$ cat src/rtl/imem_loader.sv
// Boot loader: packs a little-endian byte stream into 32-bit words and writes them
// to instruction memory from address 0, then releases the CPU via start_o.
module imem_loader #(
  parameter int DEPTH_WORDS = 256,
  parameter int CNT_W       = 9
) (
  input  logic             clk_i,
  input  logic             rst_i,
  input  logic             load_i,
  input  logic [7:0]       byte_i,
  input  logic             byte_valid_i,
  input  logic             byte_last_i,
  output logic             byte_ready_o,
  output logic             mem_we_o,
  output logic [31:0]      mem_addr_o,
  output logic [31:0]      mem_data_o,
  output logic             start_o,
  output logic             busy_o,
  output logic             overflow_o,
  output logic [CNT_W-1:0] word_count_o
);

  typedef enum logic [1:0] {IDLE, RECV, WRITE, DONE} state_t;

  localparam logic [CNT_W-1:0] DEPTH_C = CNT_W'(DEPTH_WORDS);

  state_t           state_reg, state_next;
  logic [1:0]       lane_reg, lane_next;
  logic [31:0]      asm_reg, asm_next;
  logic             last_reg, last_next;
  logic [CNT_W-1:0] count_reg, count_next;
  logic             ovf_reg, ovf_next;
  logic [31:0]      addr_reg, addr_next;
  logic [31:0]      data_reg, data_next;
  logic [31:0]      filled;
  logic             room;

  // Assembly word with the incoming byte dropped into the current lane.
  genvar gi;
  generate
    for (gi = 0; gi < 4; gi++) begin : g_lane
      assign filled[8*gi +: 8] = (lane_reg == 2'(gi)) ? byte_i : asm_reg[8*gi +: 8];
    end
  endgenerate

  assign room = (count_reg < DEPTH_C);

  always_ff @(posedge clk_i or posedge rst_i) begin
    if (rst_i) begin
      state_reg <= IDLE;
      lane_reg  <= 2'd0;
      asm_reg   <= 32'd0;
      last_reg  <= 1'b0;
      count_reg <= '0;
      ovf_reg   <= 1'b0;
      addr_reg  <= 32'd0;
      data_reg  <= 32'd0;
    end else begin
      state_reg <= state_next;
      lane_reg  <= lane_next;
      asm_reg   <= asm_next;
      last_reg  <= last_next;
      count_reg <= count_next;
      ovf_reg   <= ovf_next;
      addr_reg  <= addr_next;
      data_reg  <= data_next;
    end
  end

  always_comb begin
    state_next = state_reg;
    lane_next  = lane_reg;
    asm_next   = asm_reg;
    last_next  = last_reg;
    count_next = count_reg;
    ovf_next   = ovf_reg;
    addr_next  = addr_reg;
    data_next  = data_reg;
    case (state_reg)
      IDLE, DONE: begin
        if (load_i) begin
          state_next = RECV;
          lane_next  = 2'd0;
          asm_next   = 32'd0;
          last_next  = 1'b0;
          count_next = '0;
          ovf_next   = 1'b0;
        end
      end
      RECV: begin
        if (byte_valid_i) begin
          asm_next = filled;
          if (lane_reg == 2'd3 || byte_last_i) begin
            state_next = WRITE;
            last_next  = byte_last_i;
            // Address/data only move when a write will actually happen.
            if (room) begin
              addr_next = 32'({count_reg, 2'b00});
              data_next = filled;
            end
          end else begin
            lane_next = lane_reg + 2'd1;
          end
        end
      end
      WRITE: begin
        if (room) count_next = count_reg + CNT_W'(1);
        else      ovf_next   = 1'b1;
        lane_next  = 2'd0;
        asm_next   = 32'd0;
        state_next = last_reg ? DONE : RECV;
      end
      default: state_next = IDLE;
    endcase
  end

  assign byte_ready_o = (state_reg == RECV);
  assign busy_o       = (state_reg == RECV) || (state_reg == WRITE);
  assign mem_we_o     = (state_reg == WRITE) && room;
  assign start_o      = (state_reg == DONE) && !ovf_reg;
  assign mem_addr_o   = addr_reg;
  assign mem_data_o   = data_reg;
  assign overflow_o   = ovf_reg;
  assign word_count_o = count_reg;

endmodule

$ cat config.mk
export PLATFORM = asap7
export DESIGN_NAME = imem_loader
export DESIGN_NICKNAME = d
export VERILOG_FILES = /design/src/rtl/imem_loader.sv
export SDC_FILE = /design/constraint.sdc
export NUM_CORES = 1
export LEC_CHECK = 0
export BUFFER_PORTS_ARGS = -buffer_cell BUFx2_ASAP7_75t_R
export CORE_UTILIZATION = 57
export CORNER = BC
export DETAILED_ROUTE_END_ITERATION = 6
export PLACE_DENSITY = 0.92
export RECOVER_POWER = 50
export SYNTH_ARGS = -nofsm -noshare
export SYNTH_HDL_FRONTEND = slang
export SYNTH_SLANG_ARGS = --single-unit
$ cat constraint.sdc
# times in ps, capacitances in fF
create_clock -name clk_i -period 265 [get_ports clk_i]
set_clock_uncertainty 20 [all_clocks]
set_input_delay 0 -clock clk_i [delete_from_list [all_inputs] [get_ports clk_i]]
set_output_delay 0 -clock clk_i [all_outputs]
set_load 2 [all_outputs]
Word level (Yosys, flattened, before mapping)
Index checks and enable logic that the tools add are counted.

Register bits: 88. Input port bits: 13. Output and inout bits: 78. Word-level logic and storage cells: 65.

Add/sub/neg operators: 2. $lt $le $gt $ge: 1. Eq/ne operators: 12. Multiplexer cells: 25. Reductions and logical operators: 17.

Operators with widths (count): 32-bit case mux with 3 select lines (1); 32-bit two-way mux (2); 8-bit two-way mux (4); 9-bit two-way mux (2); 9-bit case mux with 2 select lines (1); 2-bit two-way mux (7); 2-bit case mux with 3 select lines (2); 3-bit AND reduction (4); 2-bit != test (second input constant) (5); 9-bit by 1-bit adder with 9-bit output (second input constant) (1); 9-bit less-than comparator (second input constant) (1); 2-bit == test (second input constant) (4); 4-bit AND reduction (2); 2-bit by 1-bit == test with 1-bit output (second input constant) (2); 2-bit logical NOT (2); 1-bit two-way mux (4); 1-bit case mux with 2 select lines (2); 2-bit nonzero test (2); 2-bit by 1-bit adder with 2-bit output (second input constant) (1); 1-bit logical AND (2); 1-bit logical OR (2); 2-bit by 1-bit != test with 1-bit output (second input constant) (1); 2-bit AND reduction (1); 2-bit OR reduction (1); 1-bit logical NOT (1).

Depth between registers and ports, before layout
Gate-level depths: netlist (run 1).

Depth after elaboration: 5. Mapped depth: 6. Depth with buffers taken out: 5.

Worst setup path after synthesis (run 1)
Ideal clock, no wire load.

Kind: register to register. From: register state_reg[1]. To: register data_reg[10], in the netlist mem_data_o[10]. Library setup time: 14.7 ps. Arrival: 165.4 ps. Required time: 230.3 ps. Setup slack: 64.9 ps. Stages on the path, launching flop included: 6. Buffers on the path: 2. Period minus slack after synthesis: 200.1 ps. Cell sequence: DFFASRHQNx1 > BUFx3 > OA211x2 > NAND2x2 > BUFx3 > OA21x2.

Cells in the longest elaborated chain, start to end: 2.

Ends and longest elaborated chain: start: declaration (line 27) `state_t state_reg, state_next;`; start signal: assignment (line 59) `state_reg <= state_next;`; 2-bit by 1-bit == test with 1-bit output (line 79) `case (state_reg)`; 4-bit AND reduction (no line); end signal: assignment (line 66) `data_reg <= data_next;`; end: declaration (line 34) `logic [31:0] data_reg, data_next;`.

No other way between the ends. A chain may end at the register's enable or synchronous reset.

Worst setup path after layout (run 1)
From: register state_reg[1]. To: output port byte_ready_o.

Cells in the longest elaborated chain, start to end: 1.

Ends and longest elaborated chain: 2-bit by 1-bit == test with 1-bit output (line 117) `assign byte_ready_o = (state_reg == RECV);`; end: declaration (line 13) `output logic byte_ready_o,`.

No other way between the ends.

==> run_results.csv, run 1 <==
group,metric,value,unit
floorplanning,pin_count,91,
timing,period_needed,248.6,ps
timing,worst_slew_pin_slew,128.3,ps
detailed_routing,totalWireLength,1.564,mm
timing,min_period_over_period,93.82,%
detailed_routing,vias_per_cell,6.934,
yosys,synthXorXnorAreaFrac,0.4732,%
power,combPwrFrac,55.9,%
timing,final.setup.tns,0,ps
cts,postCtsSetupBuffers,0,
yosys,synth-seq-cells,88,
power,seqPwrFrac,32.2,%
floorplanning,die_w,12.90,um
power,vdd_drop_max,11.20,mV
power,p_clk_share,12.0,%
timing,relSlewSlack,59.91,%
timing,grt_setup_unrepaired,"no",
grt,overflow,0,
yosys,synth_comb_area_leader,"compound AO/OA/AOI/OAI gates",
yosys,ys_top_cells_by_area,"DFFASRHQNx1, AO21x1, OA21x2",
timing,fin_ws,16.39,ps
setup_path,cp_data_arrival_time,229,ps
detailed_routing,drtIter0Drc,190,
setup_path,crit_family,"buffers and inverters",
yosys,ys_seq_area_share,49.21,%
yosys,synth.most_common_cell,"INVx1",
power,p_per_area,31140,mW/mm2
place,finalWeightedCongestion,0.5785,
yosys,synthFlopType,"DFFASRHQNx1",
cts,cts_tree,"built",
grt,grt.total_usage,11.64,%
hold_path,hold_class,"primary input to register",
cts,clk_latency,49,ps
cts,htree_num_levels,3,
yosys,synthAdderAreaFrac,0,%
yosys,synthTopCellsByCount,"INVx1, DFFASRHQNx1, AO21x1",
detailed_routing,vias,5499,
power,p_sw_share,40.29,%
setup_path,cp-end-kind,"output pin",
floorplanning,core,117.2,um2
job,maxCapViolations,0,
cells_and_area,nFillCells,504,
floorplanning,die_h,12.90,um
yosys,async_flop_share,100.0,%
setup_path,crit_chain,"BUFx3, NAND2x2, INVx2, BUFx2",
place,port_buffers,67,
cts,clkSinkCount,88,
grt,grt_pass1_wl,2.506,mm
timing,finalSetupViolations,0,
outcome,outcome,"finished clean",
setup_path,path_class,"register to output pin",
yosys,yosys.area_share.simple,10.95,%
cts,cts-root-buf,"BUFx4",
setup_path,slowest_delay,71,ps
power,power.internal,0.001548,W
yosys,yosys.cell_types.count,33,
detailed_routing,firstDrtPassIters,4,
setup_path,crit_required,245,ps
cells_and_area,final_nets,721,
yosys,avgSynthCellArea,0.1358,um2
detailed_routing,routedWlPerCell,1.972,um
detailed_routing,postRouteAntennaNets,0,
cts,clk_pin_slew,22,ps
timing,drv_slew,0,
power,switching_power,0.001044,W
place,hpwl,1.017,mm
yosys,synthCells,499,
place,pre_cts_ws,38.76,ps
cts,clockBufferDepth,2,
grt,grt_pass1_vias,5110,
setup_path,slowest_stage,"DFFASRHQNx1",
yosys,synth_area,67.78,um2
power,p_leak,36.88,nW
cells_and_area,drive_gt1_share,32.40,%
yosys,synth_compound_area_share,27.17,%
timing,max_freq,4.022,GHz
floorplanning,die_area,166.5,um2
setup_path,critical_path_buf_inv_count,3,
timing,final_hold_viol_count,0,
detailed_routing,drc,0,
cells_and_area,diodes,0,
yosys,yosysWarnings,1,
floorplanning,start_util,57.82,%
cells_and_area,instances_no_fill,793,
yosys,synth_top_cell_by_area,"DFFASRHQNx1",
place,dp_cells,716,
setup_path,cp-start-kind,"register",
yosys,synth_top_area_share,49.21,%
grt,grt_max_degree,41,
setup_path,crit_fanout,26,
cts,cts-buffers-inserted,9,
floorplanning,row_count,40,
cells_and_area,syn_to_final_growth,22.82,%
## power groups by stage
stage | clock [W] | combinational, W | sequential [W]
finish | 0.000310 | 0.00145 | 0.000833
detailed placement | 0 | 0.00138 | 0.000847
global placement | 0 | 0.00136 | 0.000842
CTS | 0.000310 | 0.00143 | 0.000832
floorplan | 0 | 0.00115 | 0.000838
global route | 0.000324 | 0.00150 | 0.000843
## placed cells by master, fill, tap and decap left out
cell type / instances
BUFx2: 131
INVx1: 93
DFFASRHQNx1: 88
TIEHIx1: 88
AO21x1: 81
OA21x2: 51
AND3x1: 28
AO32x1: 25
TIELOx1: 23
AND2x2: 12
NOR2x1: 11
OR3x1: 9
BUFx4: 9
BUFx3: 9
AO22x1: 8
NAND2x1: 6
OAI22x1: 4
AND5x1: 4
INVx2: 3
OAI21x1: 3
AOI21x1: 3
OA211x2: 2
NAND2x2: 2
XNOR2x2: 2
OR4x1: 2
OR5x1: 2
AND4x1: 2
INVx3: 2
INVx5: 2
OR2x2: 1
AOI211x1: 1
AO211x2: 1
AO31x2: 1
NOR3x1: 1
BUFx12: 1
CKINVDCx5p33: 1
BUFx6f: 1
## worst register-to-register path, stage delays in order, from the launching register on
cell and delay, ps:
DFFASRHQNx1 71, INVx1 39, OA21x2 38, OA21x2 30, AO32x1 21, BUFx2 14
## layout make-up
type                    count  area [um2]  share of cell area (%)
flip-flops and latches     88       33.36                   40.07
multi-input cells         262       26.16                   31.42
repair buffers            140       10.41                   12.50
tie cells                 111       4.855                   5.832
inverters                  96       4.243                   5.096
well taps                  80       2.333                   2.802
clock buffers              11       1.225                   1.471
clock inverters             5      0.6707                  0.8056
## through the flow
| step | utilization [%] | power (W) | hold slack [ps] | instance area, um2 |
|---|---|---|---|---|
| 6_report | 71.02 | 0.002592 | 1.910 | 83.25 |
| 5_1_grt | 71.02 | 0.002668 | 0.3394 | 83.25 |
| 4_1_cts | 71.11 | 0.002570 | 0.8399 | 83.35 |
| 3_5_place_dp | 65.68 | 0.002224 | 7.656 | 77.00 |
| 3_3_place_gp | 65.68 | 0.002199 | 7.481 | 77.00 |
| 2_1_floorplan | - | 0.001986 | -16.27 | 72.55 |
## final timing paths
kind	slack, ps	endpoint	start	cells after the start
setup reg to reg	19	asm_reg[22]$_DFFE_PP0P_	state_reg[1]$_DFFE_PP0P_	5
setup / recovery	16	byte_ready_o	state_reg[1]$_DFFE_PP0P_	4
max in group asynchronous	156	asm_reg[26]$_DFFE_PP0P_	rst_i	8
hold reg to reg	27	asm_reg[0]$_DFFE_PP0P_	asm_reg[0]$_DFFE_PP0P_	2
hold / removal	2	last_reg$_DFFE_PP0P_	byte_valid_i	6
min in group asynchronous	27	mem_data_o[1]$_DFFE_PP0P_	rst_i	8
## metal layers
metal	part of all wire, %	wire length (um)	global-route usage, %
M5	5.8	90	4.870
M7	0	0	0
M2	28	433	24.47
M4	14	221	2.621
M3	52	813	25.13
M6	0.26	4	0
## kinds of logic (layout without fill, tap and decap cells)
kind of cell	Yosys count	in the layout
other cells	2	111
buf+inv	147	252
flops	88	88
compound gates	180	180
xor+xnor	2	2
simple gates	80	80
## timing repair
| item | 4_1_cts | 5_1_grt |
|---|---|---|
| gates resized for setup | 1 | 0 |
| endpoints found under the setup margin | 1 | 0 |
| hold buffers | 61 | 0 |
| endpoints found under the hold margin | 121 | 0 |
Power figures use the tool's default switching activity.
==> inputs of run 2 (changes only) <==
--- a/config.mk
+++ b/config.mk
@@ -6,11 +6,12 @@
 export NUM_CORES = 1
 export LEC_CHECK = 0
 export BUFFER_PORTS_ARGS = -buffer_cell BUFx2_ASAP7_75t_R
-export CORE_UTILIZATION = 57
+export CELL_PAD_IN_SITES_DETAIL_PLACEMENT = 1
+export CELL_PAD_IN_SITES_GLOBAL_PLACEMENT = 2
+export CORE_UTILIZATION = 37
 export CORNER = BC
 export DETAILED_ROUTE_END_ITERATION = 6
-export PLACE_DENSITY = 0.92
-export RECOVER_POWER = 50
+export PLACE_DENSITY = 0.91
 export SYNTH_ARGS = -nofsm -noshare
 export SYNTH_HDL_FRONTEND = slang
 export SYNTH_SLANG_ARGS = --single-unit
==> run_results.csv, run 2 (synthesis results as in run 1) <==
group,metric,value,unit
power,p_per_area,31510,mW/mm2
setup_path,cp-end-kind,"output pin",
cts,ctsResizeCount,0,
detailed_routing,routedWlPerCell,2.019,um
place,port_buffers,67,
cts,clk_latency,49,ps
place,finalWeightedCongestion,0.5478,
cells_and_area,layout_commonest_cell,"BUFx2",
detailed_routing,vias,5348,
timing,max_freq,3.906,GHz
power,p_leak,37.18,nW
setup_path,crit_chain,"NAND2x2, INVx1, BUFx2",
grt,grt_max_degree,68,
grt,grt_pass1_vias,5009,
timing,final.setup.tns,0,ps
cts,htree_num_levels,3,
timing,min_period_over_period,96.61,%
setup_path,cp_data_arrival_time,236,ps
setup_path,critical_path_buf_inv_count,2,
detailed_routing,totalWireLength,1.633,mm
floorplanning,start_util,37.95,%
grt,overflow,0,
setup_path,slowest_stage,"DFFASRHQNx1",
floorplanning,row_count,49,
grt,grt.total_usage,8.274,%
cts,clockBufferDepth,2,
setup_path,crit_required,245,ps
timing,grt_setup_unrepaired,"no",
floorplanning,die_w,15.53,um
cts,cts-buffers-inserted,9,
timing,hold_ws,-3.045,ps
cts,clk_pin_slew,20,ps
timing,worst_slew_pin_slew,131.7,ps
cts,cts-root-buf,"BUFx4",
cts,clkSinkCount,88,
timing,fin_ws,8.988,ps
grt,grt_pass1_wl,2.578,mm
setup_path,slowest_delay,66,ps
cts,cts_tree,"built",
timing,drv_slew,0,
floorplanning,die_h,15.53,um
place,pre_cts_ws,35.14,ps
detailed_routing,drc,0,
setup_path,path_class,"register to output pin",
cells_and_area,drive_gt1_share,32.21,%
job,maxCapViolations,0,
cells_and_area,syn_to_final_growth,23.77,%
cells_and_area,instances_no_fill,809,
detailed_routing,drtIter0Drc,113,
cells_and_area,mostFrequentLayoutCells,"BUFx2, INVx1, DFFASRHQNx1, TIEHIx1, AO21x1",
timing,period_needed,256.0,ps
hold_path,hold_class,"primary input to async pin",
cells_and_area,final_nets,719,
cells_and_area,diodes,0,
place,post_dp_cell_area,77.20,um2
timing,final_hold_viol_count,5,
timing,finalSetupViolations,0,
setup_path,crit_family,"buffers and inverters",
detailed_routing,vias_per_cell,6.611,
outcome,outcome,"finished with violations",
cells_and_area,finalInstanceArea,83.89,um2
place,dp_cells,731,
power,vdd_drop_max,5.849,mV
setup_path,cp-start-kind,"register",
timing,relSlewSlack,58.85,%
place,hpwl,1.105,mm
floorplanning,core,178.6,um2
floorplanning,pin_count,91,
outcome,violations,"hold timing",
setup_path,crit_fanout,26,
detailed_routing,postRouteAntennaNets,0,
floorplanning,die_area,241.3,um2
detailed_routing,firstDrtPassIters,4,
## run 2: changes by cell type in the layout (fill, tap and decap cells not counted), sizes merged
cell	before	now
BUF	151	154
CKINVDC	1	0
INV	100	96
## run 2: power by group
group	internal (W)	switching [W]	total (W)	leakage, nW
logic	0.000678	0.000758	0.00144	25.6
clock network	0.000209	0.000170	0.000379	1.84
registers	0.000740	0.0000882	0.000828	9.78
total	0.00163	0.00102	0.00264	37.2
## run 2: what timing repair did
action	4_1_cts	5_1_grt
setup buffers	0	0
setup endpoints to repair	0	0
hold endpoints to repair	167	0
hold buffers	62	0
## run 2: layout make-up
type | count | area [um2]
Fill cell | 1248 | 94.71
Sequential cell | 88 | 33.36
Multi-Input combinational cell | 262 | 26.16
Timing Repair Buffer | 138 | 10.25
Tie cell | 111 | 4.855
Inverter | 96 | 4.243
Tap cell | 98 | 2.858
Clock buffer | 16 | 2.172
## run 2: metal layers
metal	vias to the layer above	global-route usage [%]	wire length (um)
M2	2985	17.74	573
M7	-	0	0
M3	319	17.59	852
M1	1965	-	-
M6	0	0	0
M4	79	1.924	139
M5	0	3.006	68
## run 2: worst reg2reg max path, stage by stage, from the launching register on
cell         delay (ps)
DFFASRHQNx1          67
INVx1                35
OA21x2               36
OAI22x1              30
AO32x1               26
BUFx2                14
## run 2: per-stage QoR
step | power (W) | util [%]
2_1_floorplan | 0.001986 | -
3_3_place_gp | 0.002215 | 43.22
3_5_place_dp | 0.002237 | 43.22
4_1_cts | 0.002649 | 46.97
5_1_grt | 0.002737 | 46.97
6_report | 0.002643 | 46.97
## run 2: final timing paths
kind | end | cells after the start | slack, ps | start
max in group asynchronous | asm_reg[8]$_DFFE_PP0P_ | 7 | 178 | rst_i
hold reg to reg | asm_reg[8]$_DFFE_PP0P_ | 2 | 26 | asm_reg[8]$_DFFE_PP0P_
min in group clk_i | asm_reg[30]$_DFFE_PP0P_ | 6 | 4 | byte_i[6]
setup reg to reg | asm_reg[17]$_DFFE_PP0P_ | 5 | 25 | state_reg[1]$_DFFE_PP0P_
setup / recovery | byte_ready_o | 3 | 9 | state_reg[1]$_DFFE_PP0P_
hold / removal | asm_reg[23]$_DFFE_PP0P_ | 7 | -3 | rst_i
==> inputs of run 3 (changes only) <==
--- a/config.mk
+++ b/config.mk
@@ -5,13 +5,14 @@
 export SDC_FILE = /design/constraint.sdc
 export NUM_CORES = 1
 export LEC_CHECK = 0
+export ABC_AREA = 1
 export BUFFER_PORTS_ARGS = -buffer_cell BUFx2_ASAP7_75t_R
 export CELL_PAD_IN_SITES_DETAIL_PLACEMENT = 1
 export CELL_PAD_IN_SITES_GLOBAL_PLACEMENT = 2
-export CORE_UTILIZATION = 37
+export CORE_UTILIZATION = 38
 export CORNER = BC
 export DETAILED_ROUTE_END_ITERATION = 6
-export PLACE_DENSITY = 0.91
+export PLACE_DENSITY = 0.92
 export SYNTH_ARGS = -nofsm -noshare
 export SYNTH_HDL_FRONTEND = slang
 export SYNTH_SLANG_ARGS = --single-unit
==> run_results.csv, run 3 <==
group,metric,value,unit
yosys,synthCells,475,
floorplanning,die_w,15.38,um
yosys,synth_area,68.07,um2
cts,cts-buffers-inserted,9,
hold_path,hold_class,"primary input to register",
setup_path,cp-end-kind,"register",
setup_path,path_class,"register to register",
yosys,avgSynthCellArea,0.1433,um2
place,pre_cts_ws,21.00,ps
power,p_leak,37.74,nW
timing,finalSetupViolations,0,
setup_path,reg2regPathDepth,7,
detailed_routing,vias,4732,
power,vdd_drop_max,5.557,mV
setup_path,r2r_slack,6,ps
setup_path,cp-startpoint,"state_reg[1]$_DFFE_PP0P_",
yosys,synth_top_cell_by_area,"DFFASRHQNx1",
setup_path,crit_required,278,ps
cts,ctsResizeCount,0,
cts,clkSinkCount,88,
floorplanning,start_util,38.58,%
timing,final_hold_viol_count,0,
detailed_routing,totalWireLength,1.461,mm
floorplanning,row_count,49,
yosys,synthTopCellsByCount,"DFFASRHQNx1, NAND2x1, INVx1",
cts,clk_pin_slew,20,ps
place,port_buffers,67,
cells_and_area,regArea,33.36,um2
power,p_per_area,28800,mW/mm2
floorplanning,die_h,15.38,um
detailed_routing,postRouteAntennaNets,0,
floorplanning,core,176.5,um2
timing,fin_ws,6.390,ps
cells_and_area,syn_to_final_growth,24.42,%
grt,grt_pass1_wl,2.351,mm
cells_and_area,nFillCells,1243,
detailed_routing,vias_per_cell,5.975,
cells_and_area,final_nets,703,
cts,htree_num_levels,3,
grt,grt_max_degree,61,
outcome,outcome,"finished clean",
detailed_routing,firstDrtPassIters,3,
job,maxCapViolations,0,
timing,period_needed,258.6,ps
cells_and_area,diodes,0,
setup_path,r2r_start,"state_reg[1]$_DFFE_PP0P_",
timing,drv_slew,0,
yosys,synthFlopType,"DFFASRHQNx1",
place,hpwl,1.032,mm
place,finalWeightedCongestion,0.5634,
timing,relSlewSlack,61.94,%
yosys,synth.most_common_cell,"DFFASRHQNx1",
yosys,yosysWarnings,1,
detailed_routing,routedWlPerCell,1.845,um
yosys,ys_seq_area_share,49.00,%
cts,clk_latency,49,ps
cts,clockBufferDepth,2,
cts,cts_tree,"built",
cells_and_area,layout_commonest_cell,"BUFx2",
yosys,async_flop_share,100.0,%
yosys,ys_top_cells_by_area,"DFFASRHQNx1, NAND2x1, OAI21x1",
hold_path,hold_path_depth,7,
grt,overflow,0,
yosys,synth-seq-cells,88,
grt,grt.total_usage,7.898,%
timing,worst_slew_pin_slew,121.8,ps
cells_and_area,mostFrequentLayoutCells,"BUFx2, DFFASRHQNx1, TIEHIx1",
setup_path,crit_fanout,45,
setup_path,cp_data_arrival_time,272,ps
timing,grt_setup_unrepaired,"no",
detailed_routing,drc,0,
floorplanning,pin_count,91,
timing,final.setup.tns,0,ps
hold_path,holdCritStartpoint,"byte_i[4]",
setup_path,cp-start-kind,"register",
setup_path,r2r-end,"mem_data_o[7]$_DFFE_PP0P_",
cts,cts-root-buf,"BUFx4",
yosys,yosys.cell_types.count,26,
detailed_routing,drtIter0Drc,61,
hold_path,hold_end,"mem_data_o[20]$_DFFE_PP0P_",
cells_and_area,multi_input_area,28.40,um2
yosys,synth_top_area_share,49.00,%
cells_and_area,drive_gt1_share,28.53,%
timing,max_freq,3.867,GHz
floorplanning,die_area,236.7,um2
grt,grt_pass1_vias,4805,
timing,min_period_over_period,97.59,%
run 3: cell count changes after synthesis, sizes merged, moves of 17 or more:
cell and delta:
NOR2 +33, OAI21 +42, AO32 -25, AO21 -57
AOI21 +21, AND3 -26, OA21 -33, OAI22 +17
INV -31, NAND2 +64
run 3: stage by stage:
| step | std cells | utilization, % | instance area (um2) | hold slack, ps | total power, W |
|---|---|---|---|---|---|
| after CTS | 788 | 47.81 | 84.36 | 0.8403 | 0.002443 |
| after global placement | 714 | 44.39 | 78.34 | 0.8123 | 0.002033 |
| final | 792 | 48.00 | 84.70 | 1.656 | 0.002439 |
| after global routing | 792 | 48.00 | 84.70 | 1.777 | 0.002538 |
| after detailed placement | 714 | 44.39 | 78.34 | 1.850 | 0.002061 |
| after floorplan | 584 | - | 72.84 | -15.53 | 0.001815 |
run 3: what timing repair did:
action / in CTS / in global routing
hold buffers: 59 / 1
setup endpoints to repair: 0 / 1
hold endpoints to repair: 116 / 2
setup buffers: 0 / 3
run 3: worst max path at each step:
stage | endpoint | slack, ps
finish | mem_data_o[7]$_DFFE_PP0P_ | 6
CTS | asm_reg[9]$_DFFE_PP0P_ | 11
floorplan | word_count_o[0]$_DFFE_PP0P_ | 54
global placement | word_count_o[0]$_DFFE_PP0P_ | 26
detailed placement | word_count_o[0]$_DFFE_PP0P_ | 21
global route | asm_reg[9]$_DFFE_PP0P_ | 0.9
run 3: layout make-up:
| class | instances | share of cell area [%] |
|---|---|---|
| well taps | 98 | 3.374 |
| multi-input cells | 276 | 33.53 |
| repair buffers | 139 | 12.52 |
| clock buffers | 13 | 1.859 |
| tie cells | 111 | 5.732 |
| inverters | 65 | 3.426 |
| flip-flops and latches | 88 | 39.39 |
| clock inverters | 2 | 0.1721 |
run 3: report_power, final:
part | switching, W | internal [W]
clock | 0.000167 | 0.000149
combinational | 0.000835 | 0.000531
sequential | 0.000124 | 0.000632
run 3: critical path, stage by stage (launching register included):
cell,delay [ps]
DFFASRHQNx1,68
INVx3,20
NOR2x2,19
AND2x4,21
NAND2x2,11
BUFx6f,23
NAND2x1,16
OAI21x1,8
run 3: logic make-up (layout without fill, tap and decap cells):
| group | count (synthesis) | count (layout) | share of synthesized area [%] |
|---|---|---|---|
| simple gates | 142 | 142 | 19.15 |
| compound gates | 132 | 132 | 22.10 |
| other cells | 2 | 111 | 0.1285 |
| xor+xnor | 2 | 2 | 0.4712 |
| buf+inv | 109 | 219 | 9.145 |
| flops | 88 | 88 | 49.00 |
run 3: layer usage:
metal / part of all wire [%] / vias up / GRT usage, % / wire length [um]
M3: 52 / 219 / 16.89 / 754
M2: 36 / 2653 / 16.30 / 527
M4: 7.9 / 63 / 2.358 / 116
M1: - / 1797 / - / -
M6: 0 / 0 / 0 / 0
M5: 4.2 / 0 / 2.928 / 62
M7: 0 / - / 0 / 0
